**config.mk**
```make
export PLATFORM = asap7
export DESIGN_NAME = mux_rr_arb
export DESIGN_NICKNAME = d
export VERILOG_FILES = /design/src/rtl/mux_rr_arb.sv
export SDC_FILE = /design/constraint.sdc
export NUM_CORES = 1
export LEC_CHECK = 0
export BUFFER_PORTS_ARGS = -buffer_cell BUFx4_ASAP7_75t_R
export CAP_MARGIN = 25
export CORE_MARGIN = 1
export CORE_UTILIZATION = 53
export CORNER = TC
export DETAILED_ROUTE_END_ITERATION = 6
export PLACE_DENSITY_LB_ADDON = 0.12
export SLEW_MARGIN = 5
export SYNTH_ARGS = -nofsm -noshare
export SYNTH_HDL_FRONTEND = slang
export SYNTH_SLANG_ARGS = --single-unit
```
**constraint.sdc**
```tcl
# times in ps, capacitances in fF
create_clock -name clk -period 550 [get_ports clk]
set_input_delay 82.5 -clock clk [delete_from_list [all_inputs] [get_ports clk]]
set_output_delay 82.5 -clock clk [all_outputs]
set_load 5 [all_outputs]
```
**src/rtl/mux_rr_arb.sv**
```systemverilog
// mux_rr_arb -- shared-output stream selector with fixed-select and
// round-robin arbitration modes.
//
// CHANNELS input streams of WIDTH bits each compete for one registered
// output stream. All streams use valid/ready handshakes. The output stage is
// a single register slice. It can take a new word in the same cycle the
// held word is consumed, so it sustains one word per cycle.
//
// Optional build feature:
//   MUX_RR_ARB_STATS_EN  -- when defined, adds per-channel saturating 8-bit
//                           grant counters, the stat_sel input and the
//                           stat_cnt output. When undefined, none of this
//                           logic or these ports exist.
module mux_rr_arb #(
  parameter int WIDTH    = 4,
  parameter int CHANNELS = 4,
  parameter int SELW     = $clog2(CHANNELS)
) (
  input  logic                      clk,
  input  logic                      rst,
  input  logic                      mode,
  input  logic [SELW-1:0]           sel_in,
  input  logic [CHANNELS-1:0]       in_valid,
  input  logic [CHANNELS*WIDTH-1:0] in_data,
  output logic [CHANNELS-1:0]       in_ready,
  output logic                      out_valid,
  output logic [WIDTH-1:0]          out_data,
  output logic [SELW-1:0]           out_chan,
  input  logic                      out_ready
`ifdef MUX_RR_ARB_STATS_EN
  ,
  input  logic [SELW-1:0]           stat_sel,
  output logic [7:0]                stat_cnt
`endif
);

  // Mode encoding on the mode pin.
  localparam logic MODE_FIXED = 1'b0;
  localparam logic MODE_RR    = 1'b1;

  // Highest channel index. The round-robin pointer wraps to 0 after this.
  localparam logic [SELW-1:0] LAST_CHAN = SELW'(CHANNELS - 1);

  // ---------------------------------------------------------------------
  // Internal signals
  // ---------------------------------------------------------------------
  logic                load_en_s;     // output register can take a word
  logic                accept_s;      // a word is transferred this cycle
  logic [CHANNELS-1:0] fixed_grant_s; // grant candidate in fixed mode
  logic [CHANNELS-1:0] rr_grant_s;    // grant candidate in round-robin mode
  logic                rr_found_s;    // round-robin search found a channel
  logic [SELW-1:0]     rr_idx_s;      // channel being inspected by the search
  logic [CHANNELS-1:0] grant_s;       // one-hot (or zero) grant
  logic                grant_any_s;   // some channel is granted
  logic [SELW-1:0]     grant_idx_s;   // binary index of the granted channel
  logic [WIDTH-1:0]    grant_data_s;  // data word of the granted channel
  logic [SELW-1:0]     rr_next_s;     // pointer value after a round-robin grant

  logic                out_valid_r;
  logic [WIDTH-1:0]    out_data_r;
  logic [SELW-1:0]     out_chan_r;
  logic [SELW-1:0]     rr_ptr_r;      // highest-priority channel for next search

  // ---------------------------------------------------------------------
  // Helpers
  // ---------------------------------------------------------------------

  // Saturating increment for the 8-bit statistics counters.
  function automatic logic [7:0] sat_inc8(input logic [7:0] value);
    logic [7:0] result;
    if (value == 8'hFF) begin
      result = 8'hFF;
    end else begin
      result = value + 8'h01;
    end
    return result;
  endfunction

  // Modulo-CHANNELS successor of a channel index.
  function automatic logic [SELW-1:0] next_chan(input logic [SELW-1:0] idx);
    logic [SELW-1:0] result;
    if (idx == LAST_CHAN) begin
      result = '0;
    end else begin
      result = idx + SELW'(1);
    end
    return result;
  endfunction

  // ---------------------------------------------------------------------
  // Handshake qualification
  // ---------------------------------------------------------------------

  // The output slice can load when it is empty or its word leaves this cycle.
  always_comb begin
    load_en_s = ~out_valid_r | out_ready;
  end

  // ---------------------------------------------------------------------
  // Grant generation
  // ---------------------------------------------------------------------

  // Fixed mode: only the selected channel may win. Out-of-range selects win nothing.
  always_comb begin
    fixed_grant_s = '0;
    if (int'(sel_in) < CHANNELS) begin
      fixed_grant_s[sel_in] = in_valid[sel_in];
    end else begin
      fixed_grant_s = '0;
    end
  end

  // Round-robin: first valid channel starting at rr_ptr and wrapping around.
  always_comb begin
    rr_grant_s = '0;
    rr_found_s = 1'b0;
    rr_idx_s   = '0;
    for (int i = 0; i < CHANNELS; i++) begin
      rr_idx_s = SELW'((int'(rr_ptr_r) + i) % CHANNELS);
      if (!rr_found_s && in_valid[rr_idx_s]) begin
        rr_grant_s[rr_idx_s] = 1'b1;
        rr_found_s           = 1'b1;
      end else begin
        rr_found_s = rr_found_s;
      end
    end
  end

  // Pick the grant vector of the active mode.
  always_comb begin
    grant_s = '0;
    case (mode)
      MODE_FIXED: grant_s = fixed_grant_s;
      MODE_RR:    grant_s = rr_grant_s;
      default:    grant_s = '0;
    endcase
  end

  // Encode the one-hot grant into an index and mux out the granted data word.
  always_comb begin
    grant_any_s  = |grant_s;
    grant_idx_s  = '0;
    grant_data_s = '0;
    for (int k = 0; k < CHANNELS; k++) begin
      if (grant_s[k]) begin
        grant_idx_s  = SELW'(k);
        grant_data_s = in_data[k*WIDTH +: WIDTH];
      end else begin
        grant_idx_s  = grant_idx_s;
        grant_data_s = grant_data_s;
      end
    end
  end

  // Next pointer value: the channel just after the winner, wrapping.
  always_comb begin
    rr_next_s = next_chan(grant_idx_s);
  end

  // A transfer happens when the slice can load and somebody is granted.
  always_comb begin
    accept_s = load_en_s & grant_any_s;
  end

  // Upstream ready: at most one bit, and only while the slice can load.
  always_comb begin
    in_ready = '0;
    if (load_en_s) begin
      in_ready = grant_s;
    end else begin
      in_ready = '0;
    end
  end

  // ---------------------------------------------------------------------
  // State
  // ---------------------------------------------------------------------

  // Output register slice: load on a grant, drain when nothing is granted, else hold.
  always_ff @(posedge clk or posedge rst) begin
    if (rst) begin
      out_valid_r <= 1'b0;
      out_data_r  <= '0;
      out_chan_r  <= '0;
    end else if (load_en_s) begin
      if (grant_any_s) begin
        out_valid_r <= 1'b1;
        out_data_r  <= grant_data_s;
        out_chan_r  <= grant_idx_s;
      end else begin
        // Data and channel keep their last values. Only valid drops.
        out_valid_r <= 1'b0;
        out_data_r  <= out_data_r;
        out_chan_r  <= out_chan_r;
      end
    end else begin
      out_valid_r <= out_valid_r;
      out_data_r  <= out_data_r;
      out_chan_r  <= out_chan_r;
    end
  end

  // Round-robin pointer: moves only on accepted round-robin grants, survives mode changes.
  always_ff @(posedge clk or posedge rst) begin
    if (rst) begin
      rr_ptr_r <= '0;
    end else if (accept_s && (mode == MODE_RR)) begin
      rr_ptr_r <= rr_next_s;
    end else begin
      rr_ptr_r <= rr_ptr_r;
    end
  end

  // Drive the output ports straight from the registers.
  always_comb begin
    out_valid = out_valid_r;
    out_data  = out_data_r;
    out_chan  = out_chan_r;
  end

  // ---------------------------------------------------------------------
  // Optional grant statistics
  // ---------------------------------------------------------------------
`ifdef MUX_RR_ARB_STATS_EN
  logic [7:0] stat_cnt_r [CHANNELS];

  // Per-channel saturating count of accepted grants.
  always_ff @(posedge clk or posedge rst) begin
    if (rst) begin
      for (int k = 0; k < CHANNELS; k++) begin
        stat_cnt_r[k] <= 8'h00;
      end
    end else begin
      for (int k = 0; k < CHANNELS; k++) begin
        if (accept_s && grant_s[k]) begin
          stat_cnt_r[k] <= sat_inc8(stat_cnt_r[k]);
        end else begin
          stat_cnt_r[k] <= stat_cnt_r[k];
        end
      end
    end
  end

  // Read port for the counters. Out-of-range selects read as zero.
  always_comb begin
    stat_cnt = 8'h00;
    if (int'(stat_sel) < CHANNELS) begin
      stat_cnt = stat_cnt_r[stat_sel];
    end else begin
      stat_cnt = 8'h00;
    end
  end
`else
  // Statistics disabled: no counters and no extra ports. sat_inc8 is unused here.
`endif

endmodule

```
==> reports/metrics.yaml, run 1 <==
power_and_ir_drop:
  totalPowerFinal_mw: 0.105
  cellPowerDensity_mw_per_mm2: 6470
  p_leak_nw: 12.0
  peakVddDrop_mv: 3.28
run:
  drv_cap: 0
synthesis:
  syn_area_um2: 11.8
  yosysWarnings: 1
  synthCells: 96
  post-synth-top-area-cell: "DFFASRHQNx1"
  yosysSeqAreaShare_pct: 29.0
  yosys.cell_types.count: 28
  async_flop_share_pct: 100
  synth_seq_cells: 9
  synthFlopType: "DFFASRHQNx1"
  synth_area_leaders: "DFFASRHQNx1, AO21x1, INVx1"
  synth_area_per_cell_um2: 0.122
  yosysTopAreaCellShare_pct: 29.0
critical_path:
  cp.arrival_ps: 328
  worst_setup_path_end_kind: "output pin"
  startpoint_type: "register"
  crit_type: "register to output pin"
  cp_max_fo: 9
  cp_data_required_time_ps: 468
  r2r_slack_ps: 180
route:
  postRouteAntennaNets: 0
  m4_length_um: 32
  vias: 1081
  wl_per_cell_um: 1.52
  dr.first_iter.drc_count: 18
  routed_wirelength_um: 262
  via_per_inst: 6.28
  firstDrtPassIters: 2
  top_layer: "M5"
  wl_m2_um: 82
  wl_m3_um: 127
  post-route-drc-count: 0
grt:
  grt_pass1_wl_um: 421
  grt-ovfl-total: 0
  grt_max_degree: 13
  grt_use_total_pct: 7.57
  grt_pass1_vias: 1061
clocking:
  cts-htree-levels: 1
  ctsResizeCount: 0
  clock_latency_ps: 39
  clk_pin_slew_worst_paths_ps: 17
  numCtsBuffers: 3
  cts_setup_buffers: 0
  cts.sinks: 9
  cts_tree: "built"
  cts-root-buf: "BUFx2"
  cts_hold_buf: 0
  clk_path_buf_depth: 2
status:
  status: "finished clean"
layout:
  insertedDiodeCount: 0
  seq_area_um2: 3.41
  fillers: 136
  layout.nets: 165
  multi_input_area_um2: 6.72
  final_core_util_pct: 76.3
  area_delta_synth_final_pct: 38.5
  drive_gt1_share_pct: 46.4
  layout.cells.non_filler: 172
  design_area_um2: 16.3
sta:
  worst_slew_pin_slew_ps: 87.9
  fin_tns_setup_ps: 0
  fin_crit_sh_pct: 74.6
  setup_ws_ps: 139
  fmax_mhz: 2440
  finalHoldViolations: 0
  drv_slew: 0
  min_period_ps: 411
  fin_worst_skew_ps: 1.68
  rsz0062_at_grt: "no"
  holdWs_ps: 63.3
  relSlewSlack_pct: 72.5
  finalSetupViolCount: 0
place:
  placed_cells: 168
  port_buffers: 36
  gp_congestion: 0.503
  dp_hpwl_um: 219
  postPlaceCellArea_um2: 16.0
  pre_cts_slack_ps: 180
floorplanning:
  die_h_um: 6.71
  io_pins: 37
  start_util_pct: 55.1
  die_w_um: 6.71
  die-area_um2: 45.0
  fp-row-count: 17
  core_um2: 21.3
hold_path:
  hp-class: "input pin to asynchronous set/reset pin"
==> cells by family (layout without fill, tap and decap cells) <==
family	count (synthesis)	in the layout	synth area share [%]
AOI/OAI and AO/OA	31	31	31.5
buffers and inverters	24	58	13.4
DFF	9	9	29.0
other	1	9	0.372
and+or+nand+nor	31	31	25.7
==> synth_stat cells, types with 2 or more instances <==
cell type / n
NOR2x1: 2
DFFASRHQNx1: 9
OR3x1: 2
AND5x1: 4
NAND2x1: 4
OA22x2: 2
OR2x2: 3
AND3x1: 4
BUFx6f: 4
AND2x2: 5
INVx1: 18
AO222x2: 4
AO21x1: 12
OR4x1: 2
OA21x2: 5
OAI21x1: 2
AND4x1: 3
==> worst max-delay path: stages (launching register included) <==
cell	delay, ps
DFFASRHQNx1	93
INVx1	35
AND3x1	25
OR4x1	37
OA22x2	37
AND2x2	28
BUFx4	31
==> cell usage in the layout (no fill, tap or decap), types with 3 or more instances in the layout <==
master        n
AND5x1        4
AO222x2       4
AND2x2        5
DFFASRHQNx1   9
NAND2x1       4
BUFx4        36
OR2x2         3
OA21x2        5
AO21x1       12
TIEHIx1       9
AND3x1        4
INVx1        18
AND4x1        3
BUFx2         4
==> power breakdown <==
part | internal, mW | switching, mW
combinational | 0.0292 | 0.0295
clock | 0.00734 | 0.00662
sequential | 0.0264 | 0.00606
==> per-layer routing <==
| layer | GRT usage, % | vias to the layer above |
|---|---|---|
| M5 | 4.58 | 0 |
| M3 | 15.1 | 88 |
| M1 | - | 417 |
| M2 | 13.9 | 556 |
| M4 | 3.89 | 20 |
| M6 | 0 | 0 |
| M7 | 0 | - |
==> final timing paths <==
| check | startpoint | end | cells after the start |
|---|---|---|---|
| setup / recovery | rr_ptr_r[1] | in_ready[2] | 6 |
| hold / removal | rst | rr_ptr_r[0] | 2 |
| setup reg to reg | rr_ptr_r[1] | out_chan[1] | 7 |
| hold reg to reg | out_chan[0] | out_chan[0] | 1 |
| max in group asynchronous | rst | rr_ptr_r[1] | 2 |
| min in group clk | out_chan[0] | out_chan[0] | 1 |
==> registers in the layout (all words and copies together) (netlist names) <==
signal	count
out_chan	2
out_data	4
out_valid	1
rr_ptr_r	2
==> final cells by class <==
| cell class | count | share of cell area (%) |
|---|---|---|
| sequential | 9 | 21.0 |
| clock buffer | 4 | 1.79 |
| tap | 34 | 6.09 |
| inverter | 18 | 4.84 |
| tie | 9 | 2.42 |
| multi-input combinational | 62 | 41.3 |
| timing repair buffer | 36 | 22.6 |
Note: power is estimated with default switching activity, not from simulation.
==> run 2, diff against run 1 <==
--- a/config.mk
+++ b/config.mk
@@ -7,8 +7,9 @@
 export LEC_CHECK = 0
 export BUFFER_PORTS_ARGS = -buffer_cell BUFx4_ASAP7_75t_R
 export CAP_MARGIN = 25
+export CORE_ASPECT_RATIO = 1.5
 export CORE_MARGIN = 1
-export CORE_UTILIZATION = 53
+export CORE_UTILIZATION = 44
 export CORNER = TC
 export DETAILED_ROUTE_END_ITERATION = 6
 export PLACE_DENSITY_LB_ADDON = 0.12
==> constraint.sdc (replaced) <==
# times in ps, capacitances in fF
create_clock -name clk -period 370 [get_ports clk]
set_input_delay 55.5 -clock clk [delete_from_list [all_inputs] [get_ports clk]]
set_output_delay 55.5 -clock clk [all_outputs]
set_load 5 [all_outputs]
==> reports/metrics.yaml, run 2 (same netlist as run 1, synthesis figures left out) <==
place:
  postPlaceCellArea_um2: 16.4
  pre_cts_slack_ps: 25.7
  gp_congestion: 0.502
  dp_hpwl_um: 243
  port_buffers: 36
  placed_cells: 181
route:
  wl_per_cell_um: 1.50
  via_per_inst: 5.68
  m4_length_um: 20
  wl_m3_um: 160
  post-route-drc-count: 0
  top_layer: "M5"
  routed_wirelength_um: 284
  vias: 1073
  postRouteAntennaNets: 0
  firstDrtPassIters: 3
  wl_m2_um: 74
  dr.first_iter.drc_count: 18
layout:
  largest_reg_flops: 4
  drive_gt1_share_pct: 48.3
  final_core_util_pct: 66.7
  layout.cells.non_filler: 189
  design_area_um2: 17.2
  area_delta_synth_final_pct: 46.7
  final_common_cell: "BUFx4"
  insertedDiodeCount: 0
  layout.nets: 170
  mostFrequentLayoutCells: "BUFx4, INVx1, AO21x1"
sta:
  min_period_ps: 357
  worst_slew_pin_slew_ps: 74.3
  finalHoldViolations: 0
  fin_worst_skew_ps: 1.96
  drv_slew: 0
  fin_tns_setup_ps: 0
  fin_crit_sh_pct: 96.5
  relSlewSlack_pct: 76.8
  setup_ws_ps: 13.1
  finalSetupViolCount: 0
  fmax_mhz: 2800
  rsz0062_at_grt: "no"
clocking:
  cts_tree: "built"
  clock_latency_ps: 38
  cts_hold_buf: 0
  clk_pin_slew_worst_paths_ps: 17
  cts.sinks: 9
  clk_path_buf_depth: 2
  ctsResizeCount: 0
  cts-htree-levels: 1
  numCtsBuffers: 3
  cts-root-buf: "BUFx2"
critical_path:
  startpoint_type: "register"
  cp_data_required_time_ps: 315
  cp_max_fo: 9
  crit_type: "register to output pin"
  cp.arrival_ps: 301
  worst_setup_path_end_kind: "output pin"
power_and_ir_drop:
  p_leak_nw: 12.9
  peakVddDrop_mv: 3.62
  cellPowerDensity_mw_per_mm2: 9680
status:
  status: "finished clean"
grt:
  grt_pass1_vias: 1125
  grt_use_total_pct: 7.35
  grt-ovfl-total: 0
  grt_pass1_wl_um: 471
  grt_max_degree: 13
floorplanning:
  fp-row-count: 23
  die_w_um: 6.22
  die_h_um: 8.33
  die-area_um2: 51.8
  io_pins: 37
  start_util_pct: 45.5
  core_um2: 25.8
run:
  drv_cap: 0
hold_path:
  hp-class: "input pin to asynchronous set/reset pin"
## run 2: per-stage QoR
| step | power (mW) | hold WS (ps) |
|---|---|---|
| after floorplan | 0.117 | 53.1 |
| final | 0.167 | 37.7 |
| after CTS | 0.168 | 37.9 |
| after detailed placement | 0.137 | 65.8 |
| after global routing | 0.172 | 39.8 |
| after global placement | 0.136 | 65.8 |
## run 2: layer usage
metal | up-vias | global-route usage, %
M1 | 427 | -
M2 | 557 | 11.1
M3 | 61 | 17.6
M4 | 28 | 2.16
M5 | 0 | 4.20
M6 | 0 | 0
M7 | - | 0
## run 2: cell type report
| class | count | area, um2 |
|---|---|---|
| inverters | 18 | 0.787 |
| fillers | 152 | 8.59 |
| well taps | 46 | 1.34 |
| tie cells | 9 | 0.394 |
| clock buffers | 4 | 0.292 |
| multi-input cells | 62 | 6.72 |
| flip-flops and latches | 9 | 3.41 |
| repair buffers | 41 | 4.29 |
## run 2: path summary, 6_finish.rpt
check                      depth (start not counted)  slack, ps     endpoint        start
max                                                7         13  in_ready[2]  rr_ptr_r[1]
min                                                2         38  rr_ptr_r[0]          rst
max reg2reg                                        9         37  out_chan[1]  rr_ptr_r[0]
min reg2reg                                        1         64  out_chan[0]  out_chan[0]
max in group asynchronous                          2        314  out_data[1]          rst
min in group clk                                   3         50    out_valid    out_ready
## run 2: worst max-delay path: stages, from the launching register on
cell,delay [ps]
DFFASRHQNx1,62
BUFx6f,26
BUFx3,21
AND4x1,17
OR4x1,37
OA22x2,38
AND2x2,28
BUFx4,31
## run 2: report_power, final
group	internal, mW	switching [mW]	total, mW	leakage [nW]
Combinational	0.0522	0.0510	0.103	10.9
Sequential	0.0393	0.00392	0.0432	1.68
Clock	0.0109	0.00957	0.0205	0.273
## run 2: what timing repair did
item,CTS,global route
setup endpoints to repair,1,0
setup buffers,4,0
hold endpoints to repair,0,0
==> run 3, diff against run 2 <==
--- a/config.mk
+++ b/config.mk
@@ -12,7 +12,7 @@
 export CORE_UTILIZATION = 44
 export CORNER = TC
 export DETAILED_ROUTE_END_ITERATION = 6
-export PLACE_DENSITY_LB_ADDON = 0.12
+export PLACE_DENSITY = 0.81
 export SLEW_MARGIN = 5
 export SYNTH_ARGS = -nofsm -noshare
 export SYNTH_HDL_FRONTEND = slang
==> reports/metrics.yaml, run 3 (same netlist as run 1, synthesis figures left out) <==
critical_path:
  worst_path_max_delay_cell: "DFFASRHQNx1"
  startpoint_type: "register"
  worst_setup_path_end_kind: "output pin"
  cp_max_fo: 9
  cp.arrival_ps: 304
  cpPeakStageDelay_ps: 77
  crit_type: "register to output pin"
  cp_data_required_time_ps: 315
  crit_chain: "NOR2x2 > AND5x1 > OR4x1 > OA22x2 > AND2x2 > BUFx4"
clocking:
  numCtsBuffers: 3
  clock_latency_ps: 41
  cts.sinks: 9
  clk_pin_slew_worst_paths_ps: 21
  cts-root-buf: "BUFx2"
  cts_tree: "built"
  ctsResizeCount: 0
  cts_hold_buf: 0
  cts_setup_buffers: 3
  cts-htree-levels: 1
  clk_path_buf_depth: 2
power_and_ir_drop:
  peakVddDrop_mv: 4.43
  power_frac_seq_pct: 25.1
  p_leak_nw: 13.0
  power_switching_mw: 0.0662
  cellPowerDensity_mw_per_mm2: 10200
  switching_share_pct: 37.5
  p_clk_share_pct: 17.4
  internal_power_mw: 0.110
  share_comb_of_total_power_pct: 57.5
grt:
  grt_pass1_wl_um: 474
  grt-ovfl-total: 0
  grt_pass1_vias: 1113
  grt_use_total_pct: 7.57
  grt_max_degree: 13
floorplanning:
  io_pins: 37
  die_h_um: 8.33
  start_util_pct: 45.5
  die_w_um: 6.22
  die-area_um2: 51.8
  core_um2: 25.8
  fp-row-count: 23
place:
  gp_congestion: 0.504
  pre_cts_slack_ps: 21.4
  dp_hpwl_um: 242
  postPlaceCellArea_um2: 16.4
  placed_cells: 181
  port_buffers: 36
layout:
  area_delta_synth_final_pct: 47.5
  largest_reg_flops: 4
  layout.nets: 171
  fillers: 149
  layout.cells.non_filler: 190
  insertedDiodeCount: 0
  final_common_cell: "BUFx4"
  mostFrequentLayoutCells: "BUFx4, INVx1, AO21x1"
  seq_area_um2: 3.41
  drive_gt1_share_pct: 48.6
  design_area_um2: 17.3
  multi_input_area_um2: 6.72
sta:
  fmax_mhz: 2780
  min_period_ps: 359
  finalSetupViolCount: 0
  worst_slew_pin_slew_ps: 77.9
  setup_ws_ps: 10.7
  fin_tns_setup_ps: 0
  finalHoldViolations: 0
  fin_crit_sh_pct: 97.1
  holdWs_ps: 34.5
  drv_slew: 0
  rsz0062_at_grt: "no"
  relSlewSlack_pct: 75.7
  fin_worst_skew_ps: 3.71
route:
  vias: 1058
  wl_m3_um: 152
  m4_length_um: 29
  wl_per_cell_um: 1.54
  wl_m2_um: 87
  via_per_inst: 5.57
  routed_wirelength_um: 292
  firstDrtPassIters: 2
  dr.first_iter.drc_count: 17
  postRouteAntennaNets: 0
  post-route-drc-count: 0
  top_layer: "M5"
hold_path:
  hp-class: "input pin to asynchronous set/reset pin"
run:
  drv_cap: 0
status:
  status: "finished clean"
[run 3: worst paths after layout]
| kind | start | end | slack, ps | depth (start not counted) |
|---|---|---|---|---|
| hold reg to reg | out_chan[0] | out_chan[0] | 63 | 1 |
| setup reg to reg | rr_ptr_r[1] | out_data[1] | 14 | 10 |
| max in group asynchronous | rst | out_data[3] | 313 | 2 |
| setup / recovery | rr_ptr_r[1] | in_ready[2] | 11 | 6 |
| hold / removal | rst | out_data[0] | 35 | 2 |
| min in group clk | out_ready | out_valid | 45 | 3 |
[run 3: power groups by stage]
stage / combinational (mW) / sequential (mW) / clock (mW)
after global placement: 0.0875 / 0.0481 / 0
after detailed placement: 0.0883 / 0.0485 / 0
after CTS: 0.0980 / 0.0442 / 0.0306
after global routing: 0.105 / 0.0446 / 0.0321
after floorplan: 0.0740 / 0.0429 / 0
final: 0.101 / 0.0442 / 0.0307
[run 3: layout make-up]
cell class                 instances  area share [%]
sequential                         9            19.7
timing repair buffer              42            24.6
multi-input combinational         62            38.8
tap                               46            7.74
inverter                          18            4.54
tie                                9            2.27
clock buffer                       4            2.44
[run 3: per-stage QoR]
stage	total power, mW	utilization [%]
floorplan	0.117	-
global placement	0.136	63.6
detailed placement	0.137	63.6
CTS	0.173	66.5
global route	0.182	67.1
finish	0.176	67.1
[run 3: critical path, delay by kind of cell, from the launching register on]
kind / cells / cell delay, ps
simple gates: 4 / 115
flops: 1 / 77
compound gates: 1 / 38
buf+inv: 1 / 31
[run 3: routing by layer]
metal / vias up / GRT usage, %
M6: 0 / 0
M7: - / 0
M1: 429 / -
M5: 0 / 5.11
M3: 69 / 16.2
M4: 18 / 2.77
M2: 542 / 12.7
